The PDK used here is IHP SG13G2 with a modified .lib file: the timing, capacitance and power values were changed, while the .lef, .gds and wire RC files are unchanged. All results below are for the modified .lib, and differ from what the original PDK gives.

### src/rtl/axis_dwidth_unpack_if.sv
// Stream bundle for axis_dwidth_unpack: wide input beat side (s_*) and word-serial output side (m_*).
interface axis_dwidth_unpack_if #(
  parameter int WORD_WIDTH = 8,
  parameter int BUS_WIDTH  = 64
);
  localparam int WORDS_PER_BEAT = BUS_WIDTH / WORD_WIDTH;

  logic                      s_valid;
  logic                      s_ready;
  logic [BUS_WIDTH-1:0]      s_data;
  logic [WORDS_PER_BEAT-1:0] s_keep;
  logic                      s_last;
  logic                      m_valid;
  logic                      m_ready;
  logic [WORD_WIDTH-1:0]     m_data;
  logic                      m_last;

  // Unpacker side: consumes wide beats, produces single words.
  modport slave (
    input  s_valid, s_data, s_keep, s_last, m_ready,
    output s_ready, m_valid, m_data, m_last
  );

  // Environment side: produces wide beats, consumes single words.
  modport master (
    output s_valid, s_data, s_keep, s_last, m_ready,
    input  s_ready, m_valid, m_data, m_last
  );
endinterface

### src/rtl/axis_dwidth_unpack.sv
// AXI-Stream width down-converter: wide keep-qualified beats out as one kept word per cycle, lane 0 first.
// Optional packet word counter enabled by defining AXIS_UNPACK_COUNT_EN.
module axis_dwidth_unpack #(
  parameter int WORD_WIDTH = 8,
  parameter int BUS_WIDTH  = 64
) (
  input  logic                    aclk,
  input  logic                    aresetn,
  axis_dwidth_unpack_if.slave     bus,
`ifdef AXIS_UNPACK_COUNT_EN
  output logic [31:0]             pkt_words,
  output logic                    pkt_done,
`endif
  output logic                    err_lost_last
);
  localparam int WORDS_PER_BEAT = BUS_WIDTH / WORD_WIDTH;
  localparam int LANE_W         = (WORDS_PER_BEAT > 1) ? $clog2(WORDS_PER_BEAT) : 1;

  logic [BUS_WIDTH-1:0]      data_q;
  logic [WORDS_PER_BEAT-1:0] mask_q;
  logic                      last_q;
  logic                      err_q;

  logic [WORDS_PER_BEAT-1:0] low_bit;
  logic [LANE_W-1:0]         lane;
  logic                      single;
  logic                      m_valid_i;
  logic                      m_last_i;
  logic                      s_ready_i;
  logic                      s_hs;
  logic                      m_hs;

  // Scan from the top so the lowest set lane wins.
  always_comb begin
    lane = '0;
    for (int unsigned i = WORDS_PER_BEAT; i > 0; i--) begin
      if (mask_q[i-1]) lane = LANE_W'(i - 1);
    end
  end

  always_comb begin
    low_bit   = mask_q & (~mask_q + WORDS_PER_BEAT'(1));
    single    = (mask_q != '0) && ((mask_q & (mask_q - WORDS_PER_BEAT'(1))) == '0);
    m_valid_i = |mask_q;
    m_last_i  = last_q && single;
    s_ready_i = (mask_q == '0) || (bus.m_ready && single);
    s_hs      = bus.s_valid && s_ready_i;
    m_hs      = m_valid_i && bus.m_ready;
  end

  assign bus.m_valid   = m_valid_i;
  assign bus.m_last    = m_last_i;
  assign bus.m_data    = data_q[lane*WORD_WIDTH +: WORD_WIDTH];
  assign bus.s_ready   = s_ready_i;
  assign err_lost_last = err_q;

  // A load only happens when empty or the final word leaves, so it overrides the bit-clear.
  always_ff @(posedge aclk or negedge aresetn) begin
    if (!aresetn) begin
      data_q <= '0;
      mask_q <= '0;
      last_q <= 1'b0;
    end else if (s_hs) begin
      data_q <= bus.s_data;
      mask_q <= bus.s_keep;
      last_q <= bus.s_last;
    end else if (m_hs) begin
      mask_q <= mask_q & ~low_bit;
    end
  end

  // A last on an empty beat has no word to ride on; flag it until reset.
  always_ff @(posedge aclk or negedge aresetn) begin
    if (!aresetn) begin
      err_q <= 1'b0;
    end else if (s_hs && bus.s_last && (bus.s_keep == '0)) begin
      err_q <= 1'b1;
    end
  end

`ifdef AXIS_UNPACK_COUNT_EN
  logic [31:0] cnt_q;

  assign pkt_done  = m_hs && m_last_i;
  assign pkt_words = pkt_done ? (cnt_q + 32'd1) : cnt_q;

  always_ff @(posedge aclk or negedge aresetn) begin
    if (!aresetn) begin
      cnt_q <= '0;
    end else if (m_hs) begin
      cnt_q <= pkt_done ? '0 : (cnt_q + 32'd1);
    end
  end
`endif

endmodule

### src/flat_wrapper.sv
// flat-port wrapper written by rule: the top's interface ports become plain ports
module axis_dwidth_unpack_flat 
#(
  parameter int WORD_WIDTH = 8,
  parameter int BUS_WIDTH  = 64
)
  (aclk, aresetn, err_lost_last, bus_s_valid, bus_s_data, bus_s_keep, bus_s_last, bus_m_ready, bus_s_ready, bus_m_valid, bus_m_data, bus_m_last);
  axis_dwidth_unpack_if #(.WORD_WIDTH(WORD_WIDTH), .BUS_WIDTH(BUS_WIDTH)) bus_i ();
  input  logic aclk;
  input  logic aresetn;
  output logic err_lost_last;
  input wire logic [$bits(bus_i.s_valid)-1:0] bus_s_valid;
  input wire logic [$bits(bus_i.s_data)-1:0] bus_s_data;
  input wire logic [$bits(bus_i.s_keep)-1:0] bus_s_keep;
  input wire logic [$bits(bus_i.s_last)-1:0] bus_s_last;
  input wire logic [$bits(bus_i.m_ready)-1:0] bus_m_ready;
  output wire logic [$bits(bus_i.s_ready)-1:0] bus_s_ready;
  output wire logic [$bits(bus_i.m_valid)-1:0] bus_m_valid;
  output wire logic [$bits(bus_i.m_data)-1:0] bus_m_data;
  output wire logic [$bits(bus_i.m_last)-1:0] bus_m_last;
  assign bus_i.s_valid = bus_s_valid;
  assign bus_i.s_data = bus_s_data;
  assign bus_i.s_keep = bus_s_keep;
  assign bus_i.s_last = bus_s_last;
  assign bus_i.m_ready = bus_m_ready;
  assign bus_s_ready = bus_i.s_ready;
  assign bus_m_valid = bus_i.m_valid;
  assign bus_m_data = bus_i.m_data;
  assign bus_m_last = bus_i.m_last;
  axis_dwidth_unpack #(.WORD_WIDTH(WORD_WIDTH), .BUS_WIDTH(BUS_WIDTH)) u_core (.aclk(aclk), .aresetn(aresetn), .bus(bus_i), .err_lost_last(err_lost_last));
endmodule
### config.mk
export PLATFORM = ihp-sg13g2
export DESIGN_NAME = axis_dwidth_unpack_flat
export DESIGN_NICKNAME = d
export VERILOG_FILES = /design/src/rtl/axis_dwidth_unpack_if.sv /design/src/rtl/axis_dwidth_unpack.sv /design/src/flat_wrapper.sv
export SDC_FILE = /design/constraint.sdc
export NUM_CORES = 1
export LEC_CHECK = 0
export ABC_AREA = 1
export BUFFER_PORTS_ARGS = -buffer_cell sg13g2_buf_2
export CAP_MARGIN = 20
export CORE_MARGIN = 22
export CORE_UTILIZATION = 40
export DETAILED_ROUTE_END_ITERATION = 16
export LIB_FILES = /design/modified/sg13g2_stdcell_typ_1p20V_25C.lib
export PLACE_DENSITY_LB_ADDON = 0.1
export SLEW_MARGIN = 25
export SYNTH_ARGS = -nofsm -noshare
export SYNTH_HDL_FRONTEND = slang
export SYNTH_SLANG_ARGS = --single-unit
export TNS_END_PERCENT = 1
### constraint.sdc
create_clock -name aclk -period 3.6 [get_ports aclk]
set_clock_uncertainty 0.15 [all_clocks]
set_input_delay 0.72 -clock aclk [delete_from_list [all_inputs] [get_ports aclk]]
set_output_delay 0.72 -clock aclk [all_outputs]
set_load 0.02 [all_outputs]
### ihp-sg13g2_excerpts/config.mk
# Some lines of ihp-sg13g2/config.mk
# A value set with ?= is a default, which the design's own settings replace.
export DONT_USE_CELLS += \
sg13g2_lgcp_1 \
sg13g2_sighold \
sg13g2_slgcp_1 \
sg13g2_dfrbp_2
export IO_PLACER_V ?= Metal2
export IO_PLACER_H ?= Metal3
export CORE_MARGIN ?= 17.5
export PLACE_DENSITY ?= 0.65
export MIN_ROUTING_LAYER    ?= Metal2
export MAX_ROUTING_LAYER    ?= Metal5
### ihp-sg13g2_excerpts/tech.lef
# Some lines of ihp-sg13g2/lef/sg13g2_tech.lef
LAYER Metal1
  TYPE ROUTING ;
  DIRECTION HORIZONTAL ;
  PITCH 0.42 ;
  WIDTH 0.16 ;
END Metal1
LAYER Metal2
  TYPE ROUTING ;
  DIRECTION VERTICAL ;
  PITCH 0.48 ;
  WIDTH 0.20 ;
END Metal2
LAYER Metal3
  TYPE ROUTING ;
  DIRECTION HORIZONTAL ;
  PITCH 0.42 ;
  WIDTH 0.20 ;
END Metal3
LAYER Metal4
  TYPE ROUTING ;
  DIRECTION VERTICAL ;
  PITCH 0.48 ;
  WIDTH 0.20 ;
END Metal4
LAYER Metal5
  TYPE ROUTING ;
  DIRECTION HORIZONTAL ;
  PITCH 0.42 ;
  WIDTH 0.20 ;
END Metal5
# Some lines of ihp-sg13g2/lef/sg13g2_stdcell.lef
SITE CoreSite
  CLASS CORE ;
  SIZE 0.48 BY 3.78 ;
END CoreSite
### ihp-sg13g2_excerpts/setRC.tcl
# Some lines of ihp-sg13g2/setRC.tcl
# kohm/um and pF/um, for estimates until the routed wires are extracted.
set_layer_rc -layer Metal2 -resistance 2.53519E-03 -capacitance 1.69121E-04
set_layer_rc -layer Metal3 -resistance 1.54329E-03 -capacitance 1.82832E-04
set_layer_rc -layer Metal4 -resistance 6.31424E-04 -capacitance 1.66454E-04
set_layer_rc -layer Metal5 -resistance 6.84051E-04 -capacitance 8.57431E-05
set_wire_rc -signal -resistance 2.07259E-03 -capacitance 1.73072E-04
set_wire_rc -clock -resistance 2.48603E-03 -capacitance 1.44812E-04
### ihp-sg13g2_excerpts/modified/cells.lib
/* modified .lib (not the original values) */
/* Excerpt of the modified library that the flow read. Cells: for some kinds of gate, the type with
   the most instances after synthesis (run 1). Some cells of the worst setup path after layout (run
   1) are included. Delay tables are given for some arcs of that path, cut to the rows and columns
   near its slews and loads. The other tables are samples, cut to their first index points. Other
   cells, attributes and tables are omitted. */
/* /design/modified/sg13g2_stdcell_typ_1p20V_25C.lib (modified) */
library (sg13g2_stdcell_typ_1p20V_25C) {
  delay_model : table_lookup;
  capacitive_load_unit (1,pf);
  leakage_power_unit : "1pW";
  time_unit : "1ns";
  voltage_unit : "1V";
  nom_voltage : 1.2;
  power_lut_template (POWER_7x7ds1) {
    variable_1 : input_transition_time;
    variable_2 : total_output_net_capacitance;
  }
  lu_table_template (TIMING_DELAY_7x7ds1) {
    variable_1 : input_net_transition;
    variable_2 : total_output_net_capacitance;
  }
  power_lut_template (passive_POWER_7x1ds1) {
    variable_1 : input_transition_time;
  }
  cell (sg13g2_a21oi_1) {
    area : 9.072;
    cell_leakage_power : 107.608;
    pin (Y) {
      direction : "output";
      function : "!((A1*A2)+B1)";
      timing () {
        related_pin : "A1";
        timing_sense : negative_unate;
        timing_type : combinational;
        cell_rise (TIMING_DELAY_7x7ds1) {
          index_1 ("0.0186, 0.0966");
          index_2 ("0.001, 0.0234, 0.039");
          values ( \
            "0.0511321, 0.194786, 0.292922", \
            "0.0791861, 0.230167, 0.328765" \
          );
        }
      }
    }
    pin (A1) {
      direction : "input";
      capacitance : 0.00358656;
    }
    pin (A2) {
      direction : "input";
      capacitance : 0.00362889;
    }
    pin (B1) {
      direction : "input";
      capacitance : 0.00342517;
    }
  }
  cell (sg13g2_and3_1) {
    area : 12.7008;
    cell_leakage_power : 130.529;
    pin (X) {
      direction : "output";
      function : "(A*B*C)";
      timing () {
        related_pin : "A";
        timing_sense : positive_unate;
        timing_type : combinational;
        cell_rise (TIMING_DELAY_7x7ds1) {
          index_1 ("0.0186, 0.0966, 0.174");
          index_2 ("0.001, 0.0234, 0.039");
          values ( \
            "0.119568, 0.220126, 0.278596", \
            "0.161861, 0.263098, 0.321952", \
            "0.192649, 0.295928, 0.354811" \
          );
        }
      }
    }
    pin (A) {
      direction : "input";
      capacitance : 0.00273858;
    }
    pin (B) {
      direction : "input";
      capacitance : 0.00271556;
    }
    pin (C) {
      direction : "input";
      capacitance : 0.00272428;
    }
  }
  cell (sg13g2_buf_1) {
    area : 7.2576;
    cell_leakage_power : 116.936;
    pin (X) {
      direction : "output";
      function : "A";
    }
    pin (A) {
      direction : "input";
      capacitance : 0.00278397;
    }
  }
  cell (sg13g2_buf_8) {
    area : 23.5872;
    pin (X) {
      direction : "output";
      function : "A";
      timing () {
        related_pin : "A";
        timing_sense : positive_unate;
        timing_type : combinational;
        cell_fall (TIMING_DELAY_7x7ds1) {
          index_1 ("0.174, 0.3294");
          index_2 ("0.001, 0.1872");
          values ( \
            "0.23738, 0.368323", \
            "0.305281, 0.44551" \
          );
        }
      }
    }
    pin (A) {
      direction : "input";
      capacitance : 0.0105359;
    }
  }
  cell (sg13g2_dfrbpq_1) {
    area : 48.9888;
    cell_leakage_power : 357.361;
    pin (Q) {
      direction : "output";
      function : "IQ";
    }
    pin (CLK) {
      direction : "input";
      capacitance : 0.00238192;
      internal_power () {
        rise_power (passive_POWER_7x1ds1) {
          index_1 ("0.0186, 0.0966, 0.174");
          values ( \
            "0.0175644, 0.0169502, 0.0169922" \
          );
        }
      }
    }
    pin (D) {
      direction : "input";
      capacitance : 0.00122087;
    }
    pin (RESET_B) {
      direction : "input";
      capacitance : 0.00437453;
    }
    ff (IQ,IQN) {
      clear : "RESET_B'";
      clocked_on : "CLK";
      next_state : "D";
    }
  }
  cell (sg13g2_dfrbpq_2) {
    area : 50.8032;
    pin (Q) {
      direction : "output";
      function : "IQ";
      timing () {
        related_pin : "CLK";
        timing_sense : non_unate;
        timing_type : rising_edge;
        cell_fall (TIMING_DELAY_7x7ds1) {
          index_1 ("0.0186, 0.0966");
          index_2 ("0.001, 0.0468, 0.078");
          values ( \
            "0.293561, 0.403337, 0.465041", \
            "0.359696, 0.469346, 0.531117" \
          );
        }
      }
    }
    pin (CLK) {
      direction : "input";
      capacitance : 0.00238999;
    }
    pin (D) {
      direction : "input";
      capacitance : 0.00122402;
    }
    pin (RESET_B) {
      direction : "input";
      capacitance : 0.00441242;
    }
    ff (IQ,IQN) {
      clear : "RESET_B'";
      clocked_on : "CLK";
      next_state : "D";
    }
  }
  cell (sg13g2_inv_1) {
    area : 5.4432;
    cell_leakage_power : 50.4026;
    pin (Y) {
      direction : "output";
      function : "!(A)";
    }
    pin (A) {
      direction : "input";
      capacitance : 0.00349829;
    }
  }
  cell (sg13g2_inv_4) {
    area : 10.8864;
    pin (Y) {
      direction : "output";
      function : "!(A)";
      timing () {
        related_pin : "A";
        timing_sense : negative_unate;
        timing_type : combinational;
        cell_rise (TIMING_DELAY_7x7ds1) {
          index_1 ("0.0186, 0.0966");
          index_2 ("0.001, 0.0936");
          values ( \
            "0.0197178, 0.0996033", \
            "0.0366579, 0.149652" \
          );
        }
      }
    }
    pin (A) {
      direction : "input";
      capacitance : 0.0136897;
    }
  }
  cell (sg13g2_nand2_1) {
    area : 7.2576;
    cell_leakage_power : 73.9335;
    pin (Y) {
      direction : "output";
      function : "!(A*B)";
      internal_power () {
        related_pin : "B";
        rise_power (POWER_7x7ds1) {
          index_1 ("0.0186, 0.0966, 0.174");
          index_2 ("0.001, 0.0234");
          values ( \
            "0.00178388, 0.0019188", \
            "0.00164437, 0.00179431", \
            "0.00175076, 0.00173792" \
          );
        }
      }
    }
    pin (A) {
      direction : "input";
      capacitance : 0.00253962;
    }
    pin (B) {
      direction : "input";
      capacitance : 0.00262075;
    }
  }
  cell (sg13g2_nand2_2) {
    area : 10.8864;
    pin (Y) {
      direction : "output";
      function : "!(A*B)";
      timing () {
        related_pin : "A";
        timing_sense : negative_unate;
        timing_type : combinational;
        cell_fall (TIMING_DELAY_7x7ds1) {
          index_1 ("0.0186, 0.0966, 0.174");
          index_2 ("0.001, 0.0468, 0.078");
          values ( \
            "0.0288694, 0.133626, 0.202784", \
            "0.0506108, 0.17668, 0.246679", \
            "0.0628778, 0.214077, 0.288369" \
          );
        }
      }
    }
    pin (A) {
      direction : "input";
      capacitance : 0.00492063;
    }
    pin (B) {
      direction : "input";
      capacitance : 0.00502755;
    }
  }
  cell (sg13g2_nor2_1) {
    area : 7.2576;
    cell_leakage_power : 61.3634;
    pin (Y) {
      direction : "output";
      function : "!(A+B)";
    }
    pin (A) {
      direction : "input";
      capacitance : 0.00377044;
    }
    pin (B) {
      direction : "input";
      capacitance : 0.00361963;
    }
  }
  cell (sg13g2_nor2_2) {
    area : 10.8864;
    pin (Y) {
      direction : "output";
      function : "!(A+B)";
      timing () {
        related_pin : "A";
        timing_sense : negative_unate;
        timing_type : combinational;
        cell_rise (TIMING_DELAY_7x7ds1) {
          index_1 ("0.0186, 0.0966, 0.174");
          index_2 ("0.001, 0.0234");
          values ( \
            "0.0397885, 0.107265", \
            "0.0633554, 0.138267", \
            "0.0753363, 0.162337" \
          );
        }
      }
    }
    pin (A) {
      direction : "input";
      capacitance : 0.00719612;
    }
    pin (B) {
      direction : "input";
      capacitance : 0.00694936;
    }
  }
  cell (sg13g2_o21ai_1) {
    area : 9.072;
    cell_leakage_power : 149.435;
    pin (Y) {
      direction : "output";
      function : "!((A1+A2)*B1)";
      timing () {
        related_pin : "A2";
        timing_sense : negative_unate;
        timing_type : combinational;
        cell_rise (TIMING_DELAY_7x7ds1) {
          index_1 ("0.0186, 0.0966, 0.174");
          index_2 ("0.001, 0.0234");
          values ( \
            "0.0690109, 0.25531", \
            "0.103719, 0.297351", \
            "0.12808, 0.338418" \
          );
        }
      }
      internal_power () {
        related_pin : "B1";
        rise_power (POWER_7x7ds1) {
          index_1 ("0.0186, 0.0966");
          index_2 ("0.001, 0.0234, 0.039");
          values ( \
            "0.00236481, 0.00308194, 0.00307129", \
            "0.00215065, 0.00275236, 0.00280677" \
          );
        }
      }
    }
    pin (A1) {
      direction : "input";
      capacitance : 0.00421444;
    }
    pin (A2) {
      direction : "input";
      capacitance : 0.00417575;
    }
    pin (B1) {
      direction : "input";
      capacitance : 0.00401204;
    }
  }
}
Results with the modified .lib:
# ---- Cells and area after synthesis (run 1), for the excerpt's cell types
# lib_cell n area_um2
set synth_cells_by_type {}
lappend synth_cells_by_type {nand2_1 203 1473.3}
lappend synth_cells_by_type {dfrbpq_1 74 3625.2}
lappend synth_cells_by_type {inv_1 27 147.0}
lappend synth_cells_by_type {o21ai_1 18 163.3}
lappend synth_cells_by_type {buf_1 15 108.9}
lappend synth_cells_by_type {buf_8 14 330.2}
lappend synth_cells_by_type {nand2_2 5 54.4}
lappend synth_cells_by_type {nor2_1 5 36.3}
lappend synth_cells_by_type {nor2_2 2 21.8}
lappend synth_cells_by_type {and3_1 1 12.7}
lappend synth_cells_by_type {a21oi_1 1 9.1}
lappend synth_cells_by_type {{other types (9)} 167 1560.4}
lappend synth_cells_by_type {total 532 7542.5}

# ---- Worst setup path after layout (run 1), arc by arc
# With extracted wires. A load is pins plus wire; the timer also models wire resistance, so a delay can differ from the table's value at that load.
dict set report layout_path_start {
  kind {register to output}
  launch_clock_arrival_ns 0.7658
}
# lib_cell arc edge_in_out wire_delay_in_ns input_transition_ns fanout load_cap_pF arc_delay_ns t_out_ns
set layout_path_arcs {}
lappend layout_path_arcs {dfrbpq_2 CLK->Q rise->fall 0.0000 0.0829 5 0.0252 0.4058 1.1716}
lappend layout_path_arcs {nor2_2 A->Y fall->rise 0.0003 0.0897 4 0.0214 0.1288 1.3007}
lappend layout_path_arcs {nand2_2 A->Y rise->fall 0.0003 0.1122 1 0.0142 0.0907 1.3918}
lappend layout_path_arcs {inv_4 A->Y fall->rise 0.0001 0.0690 5 0.0231 0.0547 1.4466}
lappend layout_path_arcs {nand2_2 A->Y rise->fall 0.0003 0.0450 6 0.0542 0.1640 1.6109}
lappend layout_path_arcs {buf_8 A->X fall->fall 0.0011 0.1753 7 0.0483 0.2710 1.8830}
lappend layout_path_arcs {buf_16 A->X fall->fall 0.0008 0.0719 8 0.0321 0.1787 2.0624}
lappend layout_path_arcs {o21ai_1 A2->Y fall->rise 0.0003 0.0448 1 0.0022 0.0910 2.1537}
lappend layout_path_arcs {nand2b_1 A_N->Y rise->rise 0.0000 0.0743 1 0.0036 0.0869 2.2407}
lappend layout_path_arcs {nand3_1 C->Y rise->fall 0.0000 0.0481 1 0.0031 0.0828 2.3235}
lappend layout_path_arcs {nand2_1 A->Y fall->rise 0.0000 0.0884 1 0.0044 0.0562 2.3798}
lappend layout_path_arcs {buf_2 A->X rise->rise 0.0000 0.0514 1 0.0235 0.2022 2.5820}
dict set report layout_capture {
  arrival_time_ns 2.5824
  t_required_ns 2.7300
  setup_slack_ns 0.1476
}

Results with the modified .lib:
==> results of run 1 <==
==> final cells by class <==
type / count / area, um2
sequential: 74 / 3640
inverter: 28 / 158
multi-input combinational: 392 / 3250
clock buffer: 23 / 435
fill: 1172 / 9390
timing repair buffer: 179 / 1750
==> flip-flops by register name, indices dropped and copies added (netlist names) <==
register	flops
u_core.last_q	1
u_core.mask_q	8
u_core.data_q	64
u_core.err_lost_last	1
==> critical path, cell delays in order (launching register included) <==
cell      delay [ps]
dfrbpq_2         410
nor2_2           130
nand2_2           90
inv_4             50
nand2_2          160
buf_8            270
buf_16           180
o21ai_1           90
nand2b_1          90
nand3_1           80
nand2_1           60
buf_2            200
==> repair_timing <==
| action | in CTS | in global routing |
|---|---|---|
| hold buffers | 0 | 10 |
| setup buffers | 0 | 11 |
| pin swaps | 0 | 8 |
| resized for setup | 11 | 28 |
| hold endpoints to repair | 0 | 10 |
| endpoints found under the setup margin | 7 | 8 |
==> synthesized netlist by cell type <==
cell type / number / area (um2)
nand2_1: 203 / 1470
buf_4: 2 / 29.0
nor2b_1: 2 / 18.1
o21ai_1: 18 / 163
buf_1: 15 / 109
nand4_1: 16 / 174
nand2_2: 5 / 54.4
nor4_1: 2 / 21.8
nand3_1: 113 / 1030
and3_1: 1 / 12.7
inv_1: 27 / 147
nand2b_1: 23 / 209
inv_2: 1 / 7.26
nor2_1: 5 / 36.3
buf_2: 7 / 63.5
nor2_2: 2 / 21.8
dfrbpq_1: 74 / 3630
nand3b_1: 1 / 12.7
a21oi_1: 1 / 9.07
buf_8: 14 / 330
==> worst paths after layout <==
path,startpoint,endpoint,slack [ps]
setup / recovery,u_core.mask_q[1],bus_m_data[4],150
hold / removal,bus_s_data[6],u_core.data_q[6],40
setup reg to reg,u_core.mask_q[2],u_core.data_q[43],590
hold reg to reg,u_core.data_q[63],u_core.data_q[63],320
max in group asynchronous,aresetn,u_core.mask_q[6],2030
min in group asynchronous,aresetn,u_core.data_q[5],670
==> logic make-up (layout without fill, tap and decap cells) <==
| group | after synthesis | after routing | synth area share |
|---|---|---|---|
| simple gates | 373 | 373 | 0.406 |
| buf+inv | 66 | 230 | 0.0909 |
| flops | 74 | 74 | 0.481 |
| compound gates | 19 | 19 | 0.0229 |
==> through the flow <==
stage | setup slack [ps] | instances | utilization | instance area, um2 | setup TNS, ps
4_1_cts | -20.8 | 676 | 0.473 | 8810 | -45.4
2_1_floorplan | 1090 | 532 | - | 7540 | 0
6_report | 148 | 696 | 0.496 | 9220 | 0
3_5_place_dp | 654 | 653 | 0.447 | 8330 | 0
5_1_grt | -69.9 | 696 | 0.496 | 9220 | -191
3_3_place_gp | 737 | 652 | 0.447 | 8320 | 0
==> routing by layer <==
layer,vias up,share of wire,GRT usage
Metal5,-,0,0
Metal4,0,0.022,0
Metal3,52,0.43,0.110
Metal2,1698,0.54,0.175
Metal1,2119,-,-
==> reports/metrics.yaml, run 1 <==
antenna_cells: 0
worstHoldPathType: "in2reg"
metal3WireLength_um: 7430
finalWeightedCongestion: 0.528
vias_per_cell: 5.56
drc_errors: 0
hold_depth: 3
grtUsageTotal: 0.0693
ios: 89
start_util: 0.405
cts_root_buffer: "buf_4"
wl_metal2_um: 9290
status: "complete, but fails checks"
clkTransAtPathRegs_ps: 80
rr_worst_depth: 14
crit_path_start_kind: "register"
die_area_um2: 32900
rsz0062_at_grt: "true"
wl_per_cell_um: 24.6
syn_to_final_growth_pct: 22.3
fmaxAchievable_mhz: 290
die_h_um: 181
grt_overflow: 0
fin_hold_ws_ps: 43.9
critPathKind: "reg2out"
avgSynthCellArea_um2: 14.2
slew-limit-headroom: 0.830
drv_slew: 0
fin_crit_ps: 3450
numCtsBuffers: 17
critPathArrivalTime_ps: 2580
finalSetupViolations: 0
syn_nets: 609
finalWirelength_um: 17100
firstDrtPassIters: 4
syn_inst: 532
ys_ff_latch: 74
tightestPinTransition_ps: 427
drt-initial-drc-count: 124
layout.nets: 769
drv_cap: 0
die_w_um: 181
drtAntennaViolNets: 0
cp_max_fo: 8
layout_commonest_cell: "nand2_1"
clockBufferDepth: 2
syn-cell-area_um2: 7540
hold_violations: 0
crit_path_end_kind: "output pin"
finalCritPeriodShare: 0.959
vias: 3869
layout_common_cells: "nand2_1, nand3_1, buf_2"
grt_pass1_wl_um: 25600
dp_hpwl_um: 13800
rows: 36
cts_sinks: 74
yosysSeqAreaShare: 0.481
drive_gt1_frac: 0.197
core_um2: 18600
cp.required_ps: 2730
yosysWarnings: 1
antenna_found_initial: 0
violations: "fanout limit"
grt_pass1_vias: 4019
cts_tree: "built"
numPortBuffers: 88
grt_max_degree: 17
drv_fanout: 1
htreeDepth: 4
taps: 0
worstSkewPairLatency_ps: 770
yosysUniqueCellTypes: 20
route.metal4.wl_um: 384
Power of run 1 is not shown: default switching activity piles up to over one toggle a cycle in this logic, so the estimate is an artifact.
==> inputs of run 2 (changes only) <==
Settings changed: CELL_PAD_IN_SITES_DETAIL_PLACEMENT from default to 0, CELL_PAD_IN_SITES_GLOBAL_PLACEMENT from default to 1.
Results with the modified .lib:
==> run 2 against run 1 <==
  * Via count is 1.9% higher
  * Cell count is 1.7% higher
  * Critical path type unchanged
  * Sequential share of layout area is 1.9 points lower
  * Core utilization is 2.5 points higher
  * The flow still finishes with violations (fanout limit)
  * Design area is 5.0% higher
  * Global-route usage is 0.22 points higher
  * Die area stayed put
  * Non-clock buffer count is 12 higher
  * Register-to-register slack better by 20 ps
  * Wire length is 2.8% higher
  * Sequential cell count stayed put
==> reports/metrics.yaml, run 2 (synthesized netlist as in run 1, its figures left out) <==
antenna_found_initial: 0
layout.nets: 781
finalWirelength_um: 17600
drtAntennaViolNets: 0
die_w_um: 181
htreeDepth: 4
layout_commonest_cell: "nand2_1"
post-place-cells: 653
status: "complete, but fails checks"
largest_reg_flops: 64
reg2reg_from: "u_core.mask_q[2]"
startpoint: "u_core.mask_q[2]"
tightestPinTransition_ps: 434
clkTransAtPathRegs_ps: 80
drt-initial-drc-count: 173
layout_common_cells: "nand2_1, nand3_1, buf_2"
dp_hpwl_um: 13800
cp.required_ps: 2730
hold_depth: 3
rows: 36
grt_pass1_vias: 4051
fin_area_um2: 9690
violations: "fanout limit"
max_stage_delay_ps: 390
top_regs: "u_core.data_q x64, u_core.mask_q x8"
die_h_um: 181
grt_overflow: 0
finalWeightedCongestion: 0.514
firstDrtPassIters: 4
grt_max_degree: 17
finalCritPeriodShare: 0.976
drv_fanout: 1
grtUsageTotal: 0.0715
layoutNonFillerInstCount: 708
cp_cell_sequence: "nor2_2, nand2_2, inv_4, nand2_2, buf_8, buf_16, nand2_2, nand4_1, nand3_1, nand2_2, buf_8"
cts_root_buffer: "buf_4"
worstHoldPathType: "in2reg"
drive_gt1_frac: 0.226
cts_sinks: 74
slew-limit-headroom: 0.827
syn_to_final_growth_pct: 28.5
vias_per_cell: 5.57
numPortBuffers: 88
critPathKind: "reg2out"
min_from: "bus_s_data[63]"
worstSkewPairLatency_ps: 770
crit_path_end_kind: "output pin"
path_common_cell: "nand2_2"
drc_errors: 0
ios: 89
finalSetupViolations: 0
seqCellArea_um2: 3640
clockBufferDepth: 2
fin_hold_ws_ps: 41.3
postPlaceCellArea_um2: 8410
numCtsBuffers: 17
regMostFlops: "u_core.data_q"
antenna_cells: 0
hold_violations: 0
critPathArrivalTime_ps: 2640
fmaxAchievable_mhz: 284
n_fill_cell: 1136
drv_cap: 0
wl_per_cell_um: 24.8
core_um2: 18600
die_area_um2: 32900
drv_slew: 0
crit_slowest_cell: "dfrbpq_2"
grt_pass1_wl_um: 26600
rrSetupSlack_ps: 610
vias: 3942
taps: 0
cp_max_fo: 8
rr_worst_depth: 15
fin_crit_ps: 3510
multiInputGateArea_um2: 3290
rsz0062_at_grt: "true"
min_to: "u_core.data_q[63]"
reg2reg_to: "u_core.data_q[33]"
crit_path_start_kind: "register"
cts_tree: "built"
start_util: 0.405
==> run 2: worst max-delay path: cells and delay by family (launching register included) <==
family,cells,cell delay [ps]
buffers and inverters,4,720
and+or+nand+nor,7,770
DFF,1,390
==> run 2: cell type report <==
class                      instances  area share
multi-input combinational        392       0.340
clock buffer                      23      0.0449
sequential                        74       0.375
timing repair buffer             191       0.223
inverter                          28      0.0163
==> run 2: how the worst max path moves through the flow <==
stage | to | slack, ps | cells past startpoint
5_1_grt | bus_m_data[2] | -110 | 11
3_5_place_dp | bus_m_data[2] | 470 | 11
4_1_cts | bus_m_data[2] | 3 | 9
3_3_place_gp | bus_m_data[2] | 550 | 11
6_report | bus_m_data[2] | 90 | 11
2_1_floorplan | bus_m_data[3] | 1090 | 10
==> run 2: what timing repair did <==
action,in CTS,in global routing
resized for setup,17,47
setup buffers,6,9
endpoints found under the setup margin,8,9
gates cloned,0,0
endpoints found under the hold margin,0,18
pin swaps,3,13
hold buffers,0,18
==> run 2: stage by stage <==
stage | util | setup TNS (ps) | setup slack [ps]
after global routing | 0.520 | -526 | -106
final | 0.520 | 0 | 85.0
after detailed placement | 0.452 | 0 | 471
after CTS | 0.481 | 0 | 3.05
after floorplan | - | 0 | 1090
after global placement | 0.451 | 0 | 552
==> run 2: per-layer routing <==
metal   GRT usage  up-vias  routed length [um]
Metal1          -     2145                   -
Metal2      0.188     1741               10000
Metal3      0.107       52                7320
Metal4          0        4                 207
Metal5          0        -                  21
Power of run 2 is left out for the same reason.
==> inputs of run 3 (changes only) <==
Settings changed: GPL_TIMING_DRIVEN from default to 0.
Results with the modified .lib:
==> run 3 against run 2 <==
  * The run ends with fanout limit, setup timing unresolved
  * Maximum frequency fell by 7.2%
  * Critical path depth rose by 3
  * Via count rose by 0.74%
  * Design area rose by 0.43%
  * Global-route usage rose by 1.0 points
  * Hold slack improved by 9.2 ps
  * Sequential cell count did not move
  * Wire length rose by 13%
  * Register-to-register slack got worse by 260 ps
  * Critical endpoint is now bus_m_data[5]
  * Largest cell class unchanged
==> reports/metrics.yaml, run 3 (synthesized netlist as in run 1, its figures left out) <==
min_to: "u_core.data_q[43]"
grtUsageTotal: 0.0818
antenna_found_initial: 0
cp_max_fo: 8
die_area_um2: 32900
tightestPinTransition_ps: 542
fin_area_um2: 9730
clkTransAtPathRegs_ps: 80
cts_tree: "built"
fmaxAchievable_mhz: 264
grt_max_degree: 17
grt_pass1_vias: 4236
worstHoldPathType: "in2reg"
route.metal4.wl_um: 298
htreeDepth: 4
top_regs: "u_core.data_q x64, u_core.mask_q x8"
numCtsBuffers: 17
grt_pass1_wl_um: 29800
regMostFlops: "u_core.data_q"
layout_commonest_cell: "nand2_1"
layoutNonFillerInstCount: 704
antenna_cells: 0
layout.nets: 777
postPlaceCellArea_um2: 8690
drt-initial-drc-count: 169
fin_crit_ps: 3790
finalCritPeriodShare: 1.05
metal3WireLength_um: 8560
finalWirelength_um: 19900
drive_gt1_frac: 0.237
drtAntennaViolNets: 0
ios: 89
reg2reg_to: "u_core.data_q[28]"
largest_reg_flops: 64
numPortBuffers: 87
cts_sinks: 74
finalWeightedCongestion: 0.509
die_h_um: 181
vias: 3971
core_um2: 18600
violations: "fanout limit, setup timing"
min_from: "bus_s_data[43]"
grt_overflow: 0
cp.required_ps: 2730
die_w_um: 181
dp_hpwl_um: 15900
slew-limit-headroom: 0.784
drv_cap: 0
routed.top_layer: "Metal4"
taps: 0
crit_path_end_kind: "output pin"
status: "complete, but fails checks"
wl_per_cell_um: 28.2
start_util: 0.405
final.setup.worst_slack_ps: -186
layout_common_cells: "nand2_1, nand3_1, buf_2"
drv_fanout: 1
drc_errors: 0
reg2reg_from: "u_core.mask_q[1]"
crit_path_start_kind: "register"
rsz0062_at_grt: "true"
vias_per_cell: 5.64
clockBufferDepth: 2
syn_to_final_growth_pct: 29.0
worstSkewPairLatency_ps: 760
rrSetupSlack_ps: 350
wl_metal2_um: 11000
critPathArrivalTime_ps: 2920
hold_depth: 3
cts_root_buffer: "buf_4"
finalSetupViolations: 8
post-place-cells: 668
startpoint: "u_core.mask_q[1]"
firstDrtPassIters: 4
rr_worst_depth: 16
fin_util: 0.523
rows: 36
hold_violations: 0
drv_slew: 0
critPathKind: "reg2out"
[run 3: area by class of cell]
cell class                 count  area, um2
inverter                      28        158
fill                        1139       8890
timing repair buffer         152       1660
buffer                        35        570
clock buffer                  23        435
multi-input combinational    392       3270
sequential                    74       3640
[run 3: through the flow]
stage	TNS (ps)	hold WS, ps	worst slack [ps]
final	-1170	50.5	-186
after global routing	-2670	0.0769	-366
after CTS	-1540	17.5	-208
after detailed placement	-9920	290	-534
after global placement	0	284	461
after floorplan	0	269	1090
[run 3: worst max-delay path, stage by stage, from the launching register on]
cell and delay (ps):
dfrbpq_2 380, nor2_2 90, nand2_2 80, inv_4 60
buf_16 140, nand2_2 90, buf_8 210, buf_16 170
buf_16 160, buf_16 160, o21ai_1 180, nand2b_1 120
nand3_1 80, nand2_2 70, buf_8 160
[run 3: timing repair]
item | CTS | global route
endpoints found under the hold margin | 0 | 3
hold buffers | 0 | 3
endpoints found under the setup margin | 56 | 49
setup buffers | 13 | 0
pin swaps | 13 | 10
resized for setup | 57 | 13
[run 3: layer usage]
layer   track usage  vias to the layer above
Metal1            -                     2130
Metal2        0.209                     1788
Metal3        0.127                       53
Metal4      0.00150                        0
Metal5            0                        -
[run 3: worst max path at each step]
stage / to / slack, ps / cells after the start
2_1_floorplan: bus_m_data[3] / 1090 / 10
3_3_place_gp: u_core.data_q[53] / 460 / 1
3_5_place_dp: bus_m_data[5] / -530 / 15
4_1_cts: bus_m_data[5] / -210 / 14
5_1_grt: bus_m_data[1] / -370 / 11
6_report: bus_m_data[5] / -190 / 14
Power of run 3 is left out for the same reason.
